`src/rtl/ecc_apb_job_master_if.sv`:
```
// Job, APB, slave-status and result signals of the ECC APB job master.
// The master modport is the job master itself; the slave modport is the
// environment (job source, APB slave, result consumer).
interface ecc_apb_job_master_if #(
   parameter int AMBA_ADDR_WIDTH = 20,
   parameter int AMBA_WORD       = 32,
   parameter int DATA_WIDTH      = 32
);
   logic                       job_valid;
   logic                       job_ready;
   logic [1:0]                 job_ctrl;
   logic [1:0]                 job_width;
   logic [AMBA_WORD-1:0]       job_data;
   logic [AMBA_WORD-1:0]       job_noise;
   logic [AMBA_ADDR_WIDTH-1:0] PADDR;
   logic [AMBA_WORD-1:0]       PWDATA;
   logic                       PSEL;
   logic                       PENABLE;
   logic                       PWRITE;
   logic                       operation_done;
   logic [DATA_WIDTH-1:0]      data_out;
   logic [1:0]                 num_of_errors;
   logic                       res_valid;
   logic                       res_ready;
   logic [DATA_WIDTH-1:0]      res_data;
   logic [1:0]                 res_errors;
   logic [1:0]                 res_status;
   logic [15:0]                job_count;

   modport master (
      input  job_valid, job_ctrl, job_width, job_data, job_noise,
      input  operation_done, data_out, num_of_errors, res_ready,
      output job_ready, PADDR, PWDATA, PSEL, PENABLE, PWRITE,
      output res_valid, res_data, res_errors, res_status, job_count
   );

   modport slave (
      output job_valid, job_ctrl, job_width, job_data, job_noise,
      output operation_done, data_out, num_of_errors, res_ready,
      input  job_ready, PADDR, PWDATA, PSEL, PENABLE, PWRITE,
      input  res_valid, res_data, res_errors, res_status, job_count
   );
endinterface

```
`src/rtl/ecc_apb_job_master.sv`:
```
// ECC APB job master: takes one job, writes the slave registers over APB
// (CTRL last, since that write starts the slave), waits for operation_done
// under a watchdog and presents the captured result.
//
// state       | meaning
// ------------+------------------------------------------------------------
// S_IDLE      | ready for a job
// S_SETUP     | APB setup phase for register index idx_q
// S_ACCESS    | APB access phase for register index idx_q
// S_WAIT_DONE | waiting for operation_done, watchdog counting down
// S_RESULT    | result presented until res_ready
module ecc_apb_job_master #(
   parameter int                         AMBA_ADDR_WIDTH = 20,
   parameter int                         AMBA_WORD       = 32,
   parameter int                         DATA_WIDTH      = 32,
   parameter logic [AMBA_ADDR_WIDTH-1:0] BASE_ADDR       = '0,
   parameter int                         TIMEOUT         = 64
) (
   input  logic                  clk,
   input  logic                  rst,
   ecc_apb_job_master_if.master  bus
);
   localparam int WD_W = (TIMEOUT > 2) ? $clog2(TIMEOUT) : 1;

   typedef enum logic [2:0] {
      S_IDLE, S_SETUP, S_ACCESS, S_WAIT_DONE, S_RESULT
   } state_t;

   state_t                     state, state_nxt;
   logic [1:0]                 ctrl_q;
   logic [AMBA_WORD-1:0]       data_q, noise_q;
   logic [1:0]                 idx_q, idx_nxt;
   logic [WD_W-1:0]            wd_q;
   logic [AMBA_ADDR_WIDTH-1:0] paddr_q, paddr_nxt;
   logic [AMBA_WORD-1:0]       pwdata_q, pwdata_nxt;
   logic [DATA_WIDTH-1:0]      res_data_q;
   logic [1:0]                 res_errors_q, res_status_q;
   logic [15:0]                job_count_q;
   logic                       ld_job, ld_apb, wd_ld;
   logic                       cap_done, cap_to, cap_ill, cnt_inc;

   // State register
   always_ff @(posedge clk or negedge rst) begin
      if (!rst) state <= S_IDLE;
      else      state <= state_nxt;
   end

   // Next state and datapath strobes; index 2 (NOISE) only for full channel
   always_comb begin
      state_nxt = state;
      idx_nxt   = idx_q;
      ld_job    = 1'b0;
      ld_apb    = 1'b0;
      wd_ld     = 1'b0;
      cap_done  = 1'b0;
      cap_to    = 1'b0;
      cap_ill   = 1'b0;
      cnt_inc   = 1'b0;
      case (state)
         S_IDLE: begin
            if (bus.job_valid) begin
               ld_job = 1'b1;
               if (bus.job_ctrl == 2'b11) begin
                  cap_ill   = 1'b1;
                  state_nxt = S_RESULT;
               end else begin
                  ld_apb    = 1'b1;
                  idx_nxt   = 2'd0;
                  state_nxt = S_SETUP;
               end
            end
         end
         S_SETUP: state_nxt = S_ACCESS;
         S_ACCESS: begin
            if (idx_q == 2'd3) begin
               wd_ld     = 1'b1;
               state_nxt = S_WAIT_DONE;
            end else begin
               ld_apb    = 1'b1;
               idx_nxt   = (idx_q == 2'd1 && ctrl_q != 2'b10) ? 2'd3 : idx_q + 2'd1;
               state_nxt = S_SETUP;
            end
         end
         S_WAIT_DONE: begin
            if (bus.operation_done) begin
               cap_done  = 1'b1;
               state_nxt = S_RESULT;
            end else if (wd_q == '0) begin
               cap_to    = 1'b1;
               state_nxt = S_RESULT;
            end
         end
         S_RESULT: begin
            if (bus.res_ready) begin
               cnt_inc   = 1'b1;
               state_nxt = S_IDLE;
            end
         end
         default: state_nxt = S_IDLE;
      endcase
   end

   // Register address/data for the index about to be set up; width comes
   // straight from the handshake because index 0 is only loaded from IDLE
   always_comb begin
      paddr_nxt  = BASE_ADDR;
      pwdata_nxt = '0;
      case (idx_nxt)
         2'd0: begin
            paddr_nxt  = BASE_ADDR + AMBA_ADDR_WIDTH'(8);
            pwdata_nxt = AMBA_WORD'(bus.job_width);
         end
         2'd1: begin
            paddr_nxt  = BASE_ADDR + AMBA_ADDR_WIDTH'(4);
            pwdata_nxt = data_q;
         end
         2'd2: begin
            paddr_nxt  = BASE_ADDR + AMBA_ADDR_WIDTH'(12);
            pwdata_nxt = noise_q;
         end
         default: begin
            paddr_nxt  = BASE_ADDR;
            pwdata_nxt = AMBA_WORD'(ctrl_q);
         end
      endcase
   end

   // Job latch, APB address/data hold, watchdog down-counter, result capture
   always_ff @(posedge clk or negedge rst) begin
      if (!rst) begin
         ctrl_q       <= '0;
         data_q       <= '0;
         noise_q      <= '0;
         idx_q        <= '0;
         wd_q         <= '0;
         paddr_q      <= '0;
         pwdata_q     <= '0;
         res_data_q   <= '0;
         res_errors_q <= '0;
         res_status_q <= '0;
         job_count_q  <= '0;
      end else begin
         if (ld_job) begin
            ctrl_q  <= bus.job_ctrl;
            data_q  <= bus.job_data;
            noise_q <= bus.job_noise;
         end
         if (ld_apb) begin
            idx_q    <= idx_nxt;
            paddr_q  <= paddr_nxt;
            pwdata_q <= pwdata_nxt;
         end
         if (wd_ld)
            wd_q <= WD_W'(TIMEOUT - 1);
         else if (state == S_WAIT_DONE && wd_q != '0)
            wd_q <= wd_q - 1'b1;
         if (cap_done) begin
            res_data_q   <= bus.data_out;
            res_errors_q <= bus.num_of_errors;
            res_status_q <= 2'b00;
         end else if (cap_to || cap_ill) begin
            res_data_q   <= '0;
            res_errors_q <= '0;
            res_status_q <= cap_to ? 2'b01 : 2'b10;
         end
         if (cnt_inc)
            job_count_q <= job_count_q + 16'd1;
      end
   end

   assign bus.job_ready  = (state == S_IDLE);
   assign bus.PSEL       = (state == S_SETUP) || (state == S_ACCESS);
   assign bus.PENABLE    = (state == S_ACCESS);
   assign bus.PWRITE     = bus.PSEL;
   assign bus.PADDR      = paddr_q;
   assign bus.PWDATA     = pwdata_q;
   assign bus.res_valid  = (state == S_RESULT);
   assign bus.res_data   = res_data_q;
   assign bus.res_errors = res_errors_q;
   assign bus.res_status = res_status_q;
   assign bus.job_count  = job_count_q;
endmodule

```
`src/flat_wrapper.sv`:
```
// flat-port wrapper written by rule: the top's interface ports become plain ports
module ecc_apb_job_master_flat 
#(
   parameter int                         AMBA_ADDR_WIDTH = 20,
   parameter int                         AMBA_WORD       = 32,
   parameter int                         DATA_WIDTH      = 32,
   parameter logic [AMBA_ADDR_WIDTH-1:0] BASE_ADDR       = '0,
   parameter int                         TIMEOUT         = 64
)
  (clk, rst, bus_job_valid, bus_job_ctrl, bus_job_width, bus_job_data, bus_job_noise, bus_operation_done, bus_data_out, bus_num_of_errors, bus_res_ready, bus_job_ready, bus_PADDR, bus_PWDATA, bus_PSEL, bus_PENABLE, bus_PWRITE, bus_res_valid, bus_res_data, bus_res_errors, bus_res_status, bus_job_count);
  ecc_apb_job_master_if #(.AMBA_ADDR_WIDTH(AMBA_ADDR_WIDTH), .AMBA_WORD(AMBA_WORD), .DATA_WIDTH(DATA_WIDTH)) bus_i ();
  input  logic clk;
  input  logic rst;
  input wire logic [$bits(bus_i.job_valid)-1:0] bus_job_valid;
  input wire logic [$bits(bus_i.job_ctrl)-1:0] bus_job_ctrl;
  input wire logic [$bits(bus_i.job_width)-1:0] bus_job_width;
  input wire logic [$bits(bus_i.job_data)-1:0] bus_job_data;
  input wire logic [$bits(bus_i.job_noise)-1:0] bus_job_noise;
  input wire logic [$bits(bus_i.operation_done)-1:0] bus_operation_done;
  input wire logic [$bits(bus_i.data_out)-1:0] bus_data_out;
  input wire logic [$bits(bus_i.num_of_errors)-1:0] bus_num_of_errors;
  input wire logic [$bits(bus_i.res_ready)-1:0] bus_res_ready;
  output wire logic [$bits(bus_i.job_ready)-1:0] bus_job_ready;
  output wire logic [$bits(bus_i.PADDR)-1:0] bus_PADDR;
  output wire logic [$bits(bus_i.PWDATA)-1:0] bus_PWDATA;
  output wire logic [$bits(bus_i.PSEL)-1:0] bus_PSEL;
  output wire logic [$bits(bus_i.PENABLE)-1:0] bus_PENABLE;
  output wire logic [$bits(bus_i.PWRITE)-1:0] bus_PWRITE;
  output wire logic [$bits(bus_i.res_valid)-1:0] bus_res_valid;
  output wire logic [$bits(bus_i.res_data)-1:0] bus_res_data;
  output wire logic [$bits(bus_i.res_errors)-1:0] bus_res_errors;
  output wire logic [$bits(bus_i.res_status)-1:0] bus_res_status;
  output wire logic [$bits(bus_i.job_count)-1:0] bus_job_count;
  assign bus_i.job_valid = bus_job_valid;
  assign bus_i.job_ctrl = bus_job_ctrl;
  assign bus_i.job_width = bus_job_width;
  assign bus_i.job_data = bus_job_data;
  assign bus_i.job_noise = bus_job_noise;
  assign bus_i.operation_done = bus_operation_done;
  assign bus_i.data_out = bus_data_out;
  assign bus_i.num_of_errors = bus_num_of_errors;
  assign bus_i.res_ready = bus_res_ready;
  assign bus_job_ready = bus_i.job_ready;
  assign bus_PADDR = bus_i.PADDR;
  assign bus_PWDATA = bus_i.PWDATA;
  assign bus_PSEL = bus_i.PSEL;
  assign bus_PENABLE = bus_i.PENABLE;
  assign bus_PWRITE = bus_i.PWRITE;
  assign bus_res_valid = bus_i.res_valid;
  assign bus_res_data = bus_i.res_data;
  assign bus_res_errors = bus_i.res_errors;
  assign bus_res_status = bus_i.res_status;
  assign bus_job_count = bus_i.job_count;
  ecc_apb_job_master #(.AMBA_ADDR_WIDTH(AMBA_ADDR_WIDTH), .AMBA_WORD(AMBA_WORD), .DATA_WIDTH(DATA_WIDTH), .BASE_ADDR(BASE_ADDR), .TIMEOUT(TIMEOUT)) u_core (.clk(clk), .rst(rst), .bus(bus_i));
endmodule
```
`config.mk`:
```
export PLATFORM = ihp-sg13g2
export DESIGN_NAME = ecc_apb_job_master_flat
export DESIGN_NICKNAME = d
export VERILOG_FILES = /design/src/rtl/ecc_apb_job_master_if.sv /design/src/rtl/ecc_apb_job_master.sv /design/src/flat_wrapper.sv
export SDC_FILE = /design/constraint.sdc
export NUM_CORES = 1
export LEC_CHECK = 0
export ABC_AREA = 1
export BUFFER_PORTS_ARGS = -buffer_cell sg13g2_buf_4
export CAP_MARGIN = 15
export CORE_ASPECT_RATIO = 1.75
export CORE_MARGIN = 20
export CORE_UTILIZATION = 40
export DETAILED_ROUTE_END_ITERATION = 8
export PLACE_DENSITY = 0.68
export REMOVE_ABC_BUFFERS = 1
export SLEW_MARGIN = 20
export SYNTH_ARGS = -nofsm -noshare
export SYNTH_HDL_FRONTEND = slang
export SYNTH_SLANG_ARGS = --single-unit
```
`constraint.sdc`:
```
create_clock -name clk -period 1.2 [get_ports clk]
set_input_delay 0.18 -clock clk [delete_from_list [all_inputs] [get_ports clk]]
set_output_delay 0.18 -clock clk [all_outputs]
set_load 0.03 [all_outputs]
```
After elaboration in Yosys (flattened, before gate mapping)
Index checks and enable logic that the tools add are counted.
{"block": "word_totals", "output_inout_bits": 109, "in_bits": 107, "register_bits": 181}
{"block": "op_classes", "n_eq_ne": 13, "n_reduce_logical": 11, "mux": 41, "add_sub_neg": 3}
{"op": "case mux 32 bit (3 select lines)", "count": 1}
{"op": "2-to-1 mux 32 bit", "count": 2}
{"op": "2-to-1 mux 2 bit", "count": 10}
{"op": "2-to-1 mux 1 bit", "count": 17}
{"op": "adder 16 x 1 -> 16 bit, second input constant", "count": 1}
{"op": "2-to-1 mux 3 bit", "count": 5}
{"op": "case mux 3 bit (5 select lines)", "count": 1}
{"op": "2-to-1 mux 6 bit", "count": 2}
{"op": "case mux 4 bit (3 select lines)", "count": 1}
{"op": "== test 2 bit, second input constant", "count": 3}
{"op": "== test 3 x 2 -> 1 bit, second input constant", "count": 2}
{"op": "logical NOT 6 bit", "count": 1}
{"op": "inequality test 2 bit, second input constant", "count": 3}
{"op": "nonzero test 6 bit", "count": 1}
{"op": "subtractor 6 x 1 -> 6 bit, second input constant", "count": 1}
{"op": "== test 2 x 1 -> 1 bit, second input constant", "count": 2}
{"op": "case mux 2 bit (2 select lines)", "count": 1}
{"op": "nonzero test 2 bit", "count": 2}
{"op": "== test 3 x 1 -> 1 bit, second input constant", "count": 1}
{"op": "== test 3 bit, second input constant", "count": 1}
{"op": "logical NOT 3 bit", "count": 1}
{"op": "inequality test 3 x 2 -> 1 bit, second input constant", "count": 1}
{"op": "AND reduction 3 bit", "count": 1}
{"op": "adder 2 x 1 -> 2 bit, second input constant", "count": 1}
{"op": "other kinds (4)", "count": 6}

Depth between registers and ports, before layout
Gate-level depths: netlist of the first run.
{"block": "depth", "ltp_word": 7, "ltp_mapped": 12}

Worst setup path before layout of the first run
No wires, ideal clock.
{"block": "synth_path", "path_type": "register -> register", "startpoint": "register u_core.state[1]", "endpoint": "register u_core.job_count_q[12], in the netlist u_core.bus.job_count[12]", "path_buffers": 0, "slack_ps": -303, "arrival_ps": 1378, "required_time_ps": 1075, "period_less_slack_ps": 1503, "setup_ps": 125, "path_stages_with_launch": 10, "cell_sequence": "dfrbpq_1 > nor3_2 > nand2_2 > nor2b_2 > nand3_1 > nand3b_1 > nor2_2 > nand3_1 > nor2_2 > xnor2_1"}
{"block": "synth_via", "elab_chain_len": 2}
{"element": "from (decl)", "line_no": "ecc_apb_job_master.sv:29", "source": "state_t state, state_nxt;"}
{"element": "from (signal assigned)", "line_no": "ecc_apb_job_master.sv:45", "source": "else state <= state_nxt;"}
{"element": "== test 3 bit"}
{"element": "net bus_res_valid", "line_no": "flat_wrapper.sv:29", "source": "output wire logic [$bits(bus_i.res_valid)-1:0] bus_res_valid;"}
{"element": "2-to-1 mux 1 bit", "line_no": "ecc_apb_job_master.sv:59", "source": "case (state)"}
{"element": "to (signal assigned)", "line_no": "ecc_apb_job_master.sv:167", "source": "job_count_q <= job_count_q + 16'd1;"}
{"element": "to (decl)", "line_no": "ecc_apb_job_master.sv:38", "source": "logic [15:0] job_count_q;"}
The timed path passes the listed nets, and every way through them passes these cells.
A chain may end at the register's enable or synchronous reset.

Final worst setup path of the first run
{"block": "layout_path", "startpoint": "register u_core.state[2]", "endpoint": "register u_core.job_count_q[11], in the netlist u_core.bus.job_count[11]"}
{"block": "layout_via", "elab_chain_len": 2}
{"element": "== test 3 bit", "line_no": "ecc_apb_job_master.sv:59"}
{"element": "2-to-1 mux 1 bit", "line_no": "ecc_apb_job_master.sv:59"}
No other way between the ends.

==> metrics.yaml, run 1 <==
outcome: "finished with violations"
violations_in_the_final_reports: "max-fanout violations, negative setup slack"
cts_buffers: 49
min-delay-start: "bus_job_noise[17]"
seq_area_frac_synth_pct: 64.4
cts.path.max_buffers: 3
worst_clock_skew_ns: 0.00595
setup_repair_after_global_routing_missed_its_margin: "yes"
clock_latency_on_the_worst_skew_pair_ns: 0.37
setup_viol: 48
grt_remaining_overflow: 0
max_freq_ghz: 0.778
chipHeight_um: 273
post_synth_instance_area_sq_mm: 0.0124
synth.largest_area_cell: "sg13g2_dfrbpq_1"
timing.critical_path.to_type: "register"
dr_vias: 5826
detail_route.vias_per_cell: 5.32
worst-endpoint-required_ns: 1.44
worst_setup_path_start_kind: "register"
worst_ep_arrival_time_ns: 1.53
slew_violations: 0
drv_fanout: 1
grt_pass1_wl_um: 44300
post-route-drc-count: 0
floorplan.io_pins: 216
grt_usage_pct: 8.36
final.setup.worst_slack_ns: -0.0858
cp_max_fo: 3
layout.filler_cells: 1335
critical_path.startpoint: "u_core.state[2]"
min-delay-path-class: "in -> reg"
power.density_mw_per_mm2: 1270
syn-mean-instance-area_sq_um: 19.9
drive_above_1_share_pct: 32.1
cts_root_buffer: "sg13g2_buf_8"
synthTopCellsByCount: "sg13g2_dfrbpq_1 (163), sg13g2_inv_1 (66), sg13g2_nand2_1 (64)"
antennaDiodeCount: 0
number_of_antenna_violations_at_the_first_check_in_global_routing: 0
htree_num_levels: 5
design_area_sq_mm: 0.0202
timing.max_slew.rel_slack_pct: 90.6
grt_start_max_net_pins: 17
finalNetCount: 1202
drt_iter0_drc: 233
rows: 60
worst_hold_slack_ns: 0.0192
setup.reg_to_reg.worst_slack_ns: -0.09
detailroute.wirelength.metal3_um: 11900
port_buffers: 197
final.period_utilization_pct: 107
timing_hold_violations_final: 0
nWellTaps: 0
synth-seq-cells: 163
drtAntennaViolNets: 0
yosysTopAreaCellShare_pct: 64.4
topRoutingLayerUsed: "Metal4"
crit_type: "reg -> reg"
setup_total_negative_slack_ns: -1.76
yosysMostFrequentCell: "sg13g2_dfrbpq_1"
final_period_minus_worst_setup_slack_ns: 1.29
floorplan.initialDensity_pct: 41.3
wl_per_cell_um: 27.0
path_clk_slew_ns: 0.03
wl_um: 29600
die_width_um: 173
design.die.area_sq_mm: 0.0472
r2r_start: "u_core.state[2]"
netlist_top_cells_area: "sg13g2_dfrbpq_1 (64%), sg13g2_mux2_1 (9.2%), sg13g2_nand2_1 (3.7%), sg13g2_o21ai_1 (3.5%), sg13g2_a21oi_1 (3.0%)"
clkSinkCount: 163
drt-metal2-wl_um: 17400
cap_violations: 0
synth_cell_types: 28
power.ir.vdd_worst_uv: 21800
netlist_instances: 624
postPlaceCellArea_sq_mm: 0.0163
synth_ff_type: "sg13g2_dfrbpq_1"
detailedPlacementHpwl_um: 21100
grt_pass1_vias: 6236
max_slew.worst_pin.slew_ns: 0.236
metal4WireLength_um: 353
cts_tree: "done"
ys.warnings.count: 1
synthToLayoutAreaGrowth_pct: 63.3
drt_pass1_iterations: 4
preCtsSetupSlack_ns: -0.585
fin_util_pct: 67.4
cellLeakagePower_nw: 833
routabilityCongestion: 0.566
design.core.area_sq_mm: 0.0300
-- cell type report --
| type | count | area (sq um) | share of cell area (%) |
|---|---|---|---|
| timing repair buffer | 451 | 6420 | 31.7 |
| multi-input combinational | 344 | 3790 | 18.7 |
| tie | 18 | 131 | 0.645 |
| inverter | 68 | 386 | 1.91 |
| clock buffer | 49 | 1500 | 7.43 |
| sequential | 163 | 8000 | 39.5 |
| clock inverter | 3 | 16.3 | 0.0807 |
-- path summary, 6_finish.rpt --
kind,to,cells after the start
max in group asynchronous,u_core.bus.res_data[23],3
max,u_core.bus.job_count[11],11
min,u_core.noise_q[17],2
min reg2reg,u_core.bus.job_count[15],1
min in group asynchronous,u_core.bus.res_status[1],2
max reg2reg,u_core.bus.job_count[11],11
-- power breakdown --
group          switching, mW  total, mW  internal, mW
Combinational           3.87       8.52          4.65
Sequential             0.824       11.5          10.6
Clock                   1.79       5.74          3.96
-- critical path, cell delays in order, from the launching register on --
cell and delay [ns]:
sg13g2_dfrbpq_2 0.19, sg13g2_buf_2 0.08, sg13g2_inv_2 0.03, sg13g2_nor3_2 0.09, sg13g2_nand2_2 0.07, sg13g2_nor2b_2 0.06, sg13g2_nand3_1 0.09, sg13g2_nand3b_1 0.15
sg13g2_nor2_2 0.08, sg13g2_nand3_1 0.12, sg13g2_buf_2 0.12, sg13g2_xnor2_1 0.09
-- sequential cells by signal (all words and copies together), names as in the netlist, 3 cells and up --
register / count
u_core.bus.PWDATA: 32
u_core.bus.res_data: 32
u_core.data_q: 32
u_core.noise_q: 32
u_core.bus.job_count: 16
u_core.wd_q: 6
u_core.state: 3
-- through the flow --
| step | instances | power (mW) |
|---|---|---|
| 2_1_floorplan | 593 | 15.3 |
| 3_3_place_gp | 917 | 18.6 |
| 3_5_place_dp | 920 | 18.7 |
| 4_1_cts | 1080 | 25.4 |
| 5_1_grt | 1096 | 26.8 |
| 6_report | 1096 | 25.7 |
-- kinds of logic after synthesis --
group / count (synthesis) / share of synthesized area, %
other: 1 / 0.0586
AOI/OAI and AO/OA: 122 / 9.45
and+or+nand+nor: 147 / 9.50
DFF: 163 / 64.4
buffers and inverters: 116 / 5.94
xor gates and xnor gates: 12 / 1.41
muxes: 63 / 9.22
-- per-layer routing --
metal	up-vias	track usage [%]
Metal3	56	12.0
Metal1	3129	-
Metal4	0	0.0682
Metal2	2641	22.8
Metal5	-	0
-- cell usage in the layout, fill, tap and decap left out --
cell / instances
sg13g2_and3_1: 1
sg13g2_mux2_1: 63
sg13g2_or3_1: 1
sg13g2_nor2b_2: 1
sg13g2_dfrbpq_2: 8
sg13g2_nand2_1: 57
sg13g2_inv_1: 64
sg13g2_tielo: 18
sg13g2_xnor2_1: 10
sg13g2_buf_8: 61
sg13g2_buf_2: 19
sg13g2_nor2_1: 38
sg13g2_buf_4: 202
sg13g2_inv_4: 1
sg13g2_a22oi_1: 30
sg13g2_nand2b_1: 3
sg13g2_a21oi_1: 38
sg13g2_nor3_1: 3
sg13g2_nand2_2: 8
sg13g2_nor2_2: 11
sg13g2_nor2b_1: 4
sg13g2_nor4_2: 2
sg13g2_dfrbpq_1: 155
sg13g2_o21ai_1: 48
sg13g2_nand3b_1: 3
sg13g2_dlygate4sd3_1: 97
sg13g2_a21o_1: 2
sg13g2_buf_16: 24
sg13g2_a21o_2: 1
sg13g2_nor3_2: 5
sg13g2_xor2_1: 2
sg13g2_a21oi_2: 3
sg13g2_nand4_1: 2
sg13g2_nand3_1: 8
sg13g2_inv_2: 6
sg13g2_buf_1: 97
-- timing repair --
item | in CTS | in global routing
hold endpoints to repair | 90 | 7
resized for setup | 58 | 36
setup buffers | 20 | 10
pin swaps | 8 | 18
hold buffers | 90 | 7
gates cloned | 0 | 0
endpoints found under the setup margin | 130 | 104
(Power assumes the default switching activity.)
==> inputs of run 2 (changes only) <==
- ABC_AREA: 1 -> default
==> metrics.yaml, run 2 <==
outcome: "finished with violations"
violations_in_the_final_reports: "max-fanout violations, negative setup slack"
layout.cells.most_common: "sg13g2_buf_4"
grt_remaining_overflow: 0  # unchanged
yosysTopAreaCellShare_pct: 63.8  # -0.58 points
cp_max_fo: 5  # +2
netlist_top_cells_area: "sg13g2_dfrbpq_1 (64%), sg13g2_o21ai_1 (7.4%), sg13g2_mux2_1 (5.5%), sg13g2_nand2_1 (4.8%), sg13g2_inv_1 (3.1%)"
grt_pass1_vias: 6127  # -1.7%
ys.warnings.count: 1  # unchanged
r2r_start: "u_core.state[1]"
grt_start_max_net_pins: 17  # unchanged
final.setup.worst_slack_ns: -0.0273  # +0.0585 ns
min-delay-path-class: "in -> reg"
design.die.area_sq_mm: 0.0476  # +0.73%
number_of_antenna_violations_at_the_first_check_in_global_routing: 0  # unchanged
path_clk_slew_ns: 0.03  # about the same
cts.path.max_buffers: 3  # unchanged
drtAntennaViolNets: 0  # unchanged
synthToLayoutAreaGrowth_pct: 56.3
grt_usage_pct: 8.44  # +0.084 points
cts_root_buffer: "sg13g2_buf_8"
synth_cell_types: 33  # +18%
max_slew.worst_pin.slew_ns: 0.245  # +0.00907 ns
netlist_instances: 628  # +0.64%
post-route-drc-count: 0  # unchanged
cap_violations: 0  # unchanged
dr_vias: 5669  # -2.7%
yosysMostFrequentCell: "sg13g2_dfrbpq_1"
cellLeakagePower_nw: 921  # +11%
timing.max_slew.rel_slack_pct: 90.2  # -0.36 points
floorplan.initialDensity_pct: 40.7  # -0.60 points
synth_ff_type: "sg13g2_dfrbpq_1"
detail_route.vias_per_cell: 5.35  # +0.61%
instance_count_along_the_most_critical_hold_path: 3  # +1
cts_tree: "done"
worst_clock_skew_ns: 0.0241  # +0.0182 ns
drive_above_1_share_pct: 30.2  # -1.9 points
worst_ep_arrival_time_ns: 1.47  # -0.06 ns
worst_r2r_endpoint: "u_core.bus.job_count[11]"
worst_hold_path.endpoint: "u_core.state[0]"
power.ir.vdd_worst_uv: 15200  # -30%
design_area_sq_mm: 0.0196  # -3.4%
slew_violations: 0  # unchanged
antennaDiodeCount: 0  # unchanged
max_freq_ghz: 0.815  # +4.8%
htree_num_levels: 5  # unchanged
die_width_um: 174  # +0.35%
worst_setup_path_start_kind: "input port"
fin_total_pwr_mw: 23.3  # -9.3%
setup_repair_after_global_routing_missed_its_margin: "yes"
clkSinkCount: 163  # unchanged
fin_util_pct: 63.5  # -3.8 points
final_period_minus_worst_setup_slack_ns: 1.23  # -0.0585 ns
timing.reg2reg.worst_path_depth: 6  # -5
routabilityCongestion: 0.604  # +6.6%
timing_hold_violations_final: 0  # unchanged
cts_buffers: 49  # unchanged
wl_um: 30000  # +1.2%
syn-mean-instance-area_sq_um: 19.9  # +0.26%
design.core.area_sq_mm: 0.0308  # +2.4%
floorplan.io_pins: 216  # unchanged
finalNetCount: 1166  # -3.0%
rows: 61  # +1.7%
chipHeight_um: 274  # +0.38%
grt_pass1_wl_um: 45100  # +1.8%
nWellTaps: 0  # unchanged
worst_hold_slack_ns: 0.0855  # +0.0663 ns
drt_pass1_iterations: 4  # unchanged
drt_iter0_drc: 229  # -1.7%
synth-seq-cells: 163  # unchanged
min-delay-start: "bus_operation_done"
final.period_utilization_pct: 102  # -4.9 points
detailedPlacementHpwl_um: 21500  # +1.5%
drv_fanout: 1  # unchanged
power.density_mw_per_mm2: 1190  # -6.1%
seq_area_frac_synth_pct: 63.8  # -0.58 points
setup_viol: 4  # -92%
clock_latency_on_the_worst_skew_pair_ns: 0.38  # about the same
port_buffers: 197  # unchanged
timing.critical_path.to_type: "register"
synthTopCellsByCount: "sg13g2_dfrbpq_1 (163), sg13g2_o21ai_1 (102), sg13g2_nand2_1 (83)"
synth.largest_area_cell: "sg13g2_dfrbpq_1"
worst-endpoint-required_ns: 1.44  # about the same
commonest_cells_after_routing_fill_and_taps_aside: "sg13g2_buf_4 (200), sg13g2_dfrbpq_1 (160), sg13g2_o21ai_1 (102), sg13g2_dlygate4sd3_1 (102), sg13g2_nand2_1 (81)"
setup.reg_to_reg.worst_slack_ns: 0.02  # +0.11 ns
wl_per_cell_um: 28.3  # +4.6%
post_synth_instance_area_sq_mm: 0.0125  # +0.91%
postPlaceCellArea_sq_mm: 0.0161  # -1.3%
crit_type: "in -> reg"
setup_total_negative_slack_ns: -0.0841  # +1.67 ns
[run 2: per-layer routing]
metal	vias to the layer above	track usage, %	wire length, um
Metal1	3038	-	-
Metal4	0	0.104	374
Metal5	-	0	0
Metal2	2575	21.3	16200
Metal3	56	13.2	13400
[run 2: critical path: stages]
cell and delay (ns):
sg13g2_dlygate4sd3_1 0.36, sg13g2_buf_4 0.11, sg13g2_nand3_1 0.13, sg13g2_or4_1 0.25
sg13g2_nor3_2 0.15, sg13g2_buf_1 0.12, sg13g2_buf_1 0.08, sg13g2_xor2_1 0.08
[run 2: metrics by stage]
step,instances,setup WS (ns)
after floorplan,587,-1.89
after global placement,892,-0.00126
after detailed placement,892,-0.0201
after CTS,1045,-0.000105
after global routing,1060,-0.0633
final,1060,-0.0273
[run 2: worst max-delay path by stage]
stage,from,endpoint,cells after the start
floorplan,u_core.state[1],u_core.bus.PWDATA[10],5
global placement,bus_job_valid,u_core.noise_q[13],7
detailed placement,bus_job_ctrl[1],u_core.bus.PWDATA[2],8
CTS,u_core.state[0],bus_PSEL,4
global route,bus_res_ready,u_core.bus.job_count[13],8
finish,bus_res_ready,u_core.bus.job_count[11],8
[run 2: cells by family after synthesis]
kind of cell	count (synthesis)	share of synthesized area (%)
AOI/OAI and AO/OA	141	10.8
DFF	163	63.8
and+or+nand+nor	133	8.72
xor gates and xnor gates	21	2.44
other	1	0.0580
buffers and inverters	129	8.07
muxes	40	6.12
[run 2: final cells by class]
class,instances,area [sq um]
Fill cell,1371,11200
Sequential cell,163,7990
Timing Repair Buffer,421,5970
Multi-Input combinational cell,335,3550
Clock buffer,49,1500
Inverter,71,386
Tie cell,18,131
Clock inverter,3,16.3
[run 2: what timing repair did]
item | in CTS | in global routing
setup endpoints to repair | 10 | 43
setup buffers | 3 | 12
resized for setup | 9 | 23
hold buffers | 98 | 4
pin swaps | 2 | 10
endpoints found under the hold margin | 98 | 4
[run 2: power breakdown]
part	internal, mW	switching [mW]	total, mW
Sequential	10.4	0.726	11.1
Combinational	3.32	3.18	6.50
Clock	3.96	1.77	5.73
Total	17.6	5.67	23.3
==> inputs of run 3 (changes only) <==
- HOLD_SLACK_MARGIN: default -> 0.12
==> metrics.yaml, run 3 (synthesis results as in run 2) <==
post-route-drc-count: 0  # unchanged
setup_repair_after_global_routing_missed_its_margin: "yes"
dr_vias: 5721  # +0.92%
layout.filler_cells: 1365  # -0.44%
slew_violations: 0  # unchanged
preCtsSetupSlack_ns: -0.0201  # unchanged
setup.reg_to_reg.worst_slack_ns: 0.02  # about the same
rows: 61  # unchanged
violations_in_the_final_reports: "max-fanout violations, negative setup slack"
grt_pass1_vias: 6170  # +0.70%
metal4WireLength_um: 329  # -12%
fin_util_pct: 63.8  # +0.22 points
commonest_cells_after_routing_fill_and_taps_aside: "sg13g2_buf_4 (200), sg13g2_dfrbpq_1 (160), sg13g2_dlygate4sd3_1 (106), sg13g2_o21ai_1 (102), sg13g2_nand2_1 (82)"
chipHeight_um: 274  # unchanged
floorplan.io_pins: 216  # unchanged
htree_num_levels: 5  # unchanged
floorplan.initialDensity_pct: 40.7  # unchanged
path_clk_slew_ns: 0.03  # about the same
drv_fanout: 1  # unchanged
power.ir.vdd_worst_uv: 15200  # +0.12%
grt_start_max_net_pins: 17  # unchanged
layout.cells.most_common: "sg13g2_buf_4"
timing_hold_violations_final: 0  # unchanged
max_freq_ghz: 0.830  # +1.9%
instance_count_along_the_most_critical_hold_path: 3  # unchanged
drt_iter0_drc: 243  # +6.1%
detailroute.wirelength.metal3_um: 13400  # -0.22%
detail_route.vias_per_cell: 5.38  # +0.54%
final_period_minus_worst_setup_slack_ns: 1.20  # -0.0229 ns
die_width_um: 174  # unchanged
grt_pass1_wl_um: 45100  # about the same
wl_um: 29900  # -0.26%
nWellTaps: 0  # unchanged
crit_type: "reg -> out"
worst-endpoint-required_ns: 1.02  # -0.42 ns
cts_tree: "done"
worst_setup_path_start_kind: "register"
worst_hold_slack_ns: 0.175  # +0.0896 ns
cp_max_fo: 7  # +2
timing.reg2reg.worst_path_depth: 6  # unchanged
grt_usage_pct: 8.45  # about the same
design.core.area_sq_mm: 0.0308  # unchanged
worst_r2r_endpoint: "u_core.bus.PWDATA[1]"
final.setup.worst_slack_ns: -0.00444  # +0.0229 ns
cts_buffers: 49  # unchanged
routabilityCongestion: 0.604  # unchanged
wl_per_cell_um: 28.1  # -0.63%
port_buffers: 197  # unchanged
max_slew.worst_pin.slew_ns: 0.235  # -0.0105 ns
cts.path.max_buffers: 3  # unchanged
outcome: "finished with violations"
setup_total_negative_slack_ns: -0.00787  # +0.0762 ns
min-delay-start: "bus_job_width[0]"
drt-metal2-wl_um: 16200  # about the same
setup_viol: 2  # -2
power.density_mw_per_mm2: 1190  # -0.17%
worst_ep_arrival_time_ns: 1.02  # -0.45 ns
min-delay-path-class: "in -> reg"
worst_clock_skew_ns: 0.0266  # +0.00245 ns
drtAntennaViolNets: 0  # unchanged
r2r_start: "u_core.state[0]"
number_of_antenna_violations_at_the_first_check_in_global_routing: 0  # unchanged
cts_root_buffer: "sg13g2_buf_8"
design.die.area_sq_mm: 0.0476  # unchanged
final.period_utilization_pct: 100  # -1.9 points
synthToLayoutAreaGrowth_pct: 56.8
antennaDiodeCount: 0  # unchanged
drive_above_1_share_pct: 30.2  # about the same
fin_total_pwr_mw: 23.4  # +0.18%
timing.max_slew.rel_slack_pct: 90.6  # +0.42 points
worst_hold_path.endpoint: "u_core.bus.PWDATA[0]"
grt_remaining_overflow: 0  # unchanged
layoutNonFillerInstCount: 1064  # +0.38%
postPlaceCellArea_sq_mm: 0.0161  # unchanged
cap_violations: 0  # unchanged
clock_latency_on_the_worst_skew_pair_ns: 0.39  # about the same
cellLeakagePower_nw: 918  # -0.29%
placed_cells: 892  # unchanged
drt_pass1_iterations: 4  # unchanged
detailedPlacementHpwl_um: 21500  # unchanged
timing.critical_path.to_type: "primary output"
finalNetCount: 1170  # +0.34%
design_area_sq_mm: 0.0196  # +0.35%
clkSinkCount: 163  # unchanged
==> run 3: layout make-up <==
| class | instances | area (sq um) | share of cell area, % |
|---|---|---|---|
| Clock buffer | 49 | 1500 | 7.67 |
| Clock inverter | 3 | 16.3 | 0.0832 |
| Inverter | 71 | 386 | 1.97 |
| Multi-Input combinational cell | 335 | 3550 | 18.1 |
| Sequential cell | 163 | 7990 | 40.7 |
| Tie cell | 18 | 131 | 0.666 |
| Timing Repair Buffer | 425 | 6040 | 30.8 |
==> run 3: repair_timing <==
item	4_1_cts	5_1_grt
endpoints found under the hold margin	107	2
endpoints found under the setup margin	10	48
pin swaps	2	11
cloned	0	0
hold buffers	105	1
setup buffers	3	12
gates resized for setup	9	24
==> run 3: worst max-delay path by stage <==
stage / start / endpoint / slack (ns) / cells past startpoint
2_1_floorplan: u_core.state[1] / u_core.bus.PWDATA[10] / -1.89 / 5
3_3_place_gp: bus_job_valid / u_core.noise_q[13] / -0.001 / 7
3_5_place_dp: bus_job_ctrl[1] / u_core.bus.PWDATA[2] / -0.02 / 8
5_1_grt: u_core.state[1] / bus_PWRITE / -0.06 / 4
6_report: u_core.state[1] / bus_PWRITE / -0.004 / 4
4_1_cts: u_core.state[0] / bus_PSEL / -0.0001 / 4
==> run 3: per-layer routing <==
metal | up-vias | share of wire [%] | global-route usage [%]
Metal3 | 61 | 45 | 13.2
Metal5 | - | 0 | 0
Metal2 | 2611 | 54 | 21.3
Metal1 | 3049 | - | -
Metal4 | 0 | 1.1 | 0.104
==> run 3: power breakdown <==
part	switching (mW)	internal, mW
Combinational	3.19	3.35
Sequential	0.727	10.4
Clock	1.76	3.96
==> run 3: critical path, stage by stage, from the launching register on <==
cell             delay [ns]
sg13g2_dfrbpq_2        0.22
sg13g2_buf_8           0.09
sg13g2_xnor2_1         0.10
sg13g2_nor2_2          0.13
sg13g2_buf_8           0.12
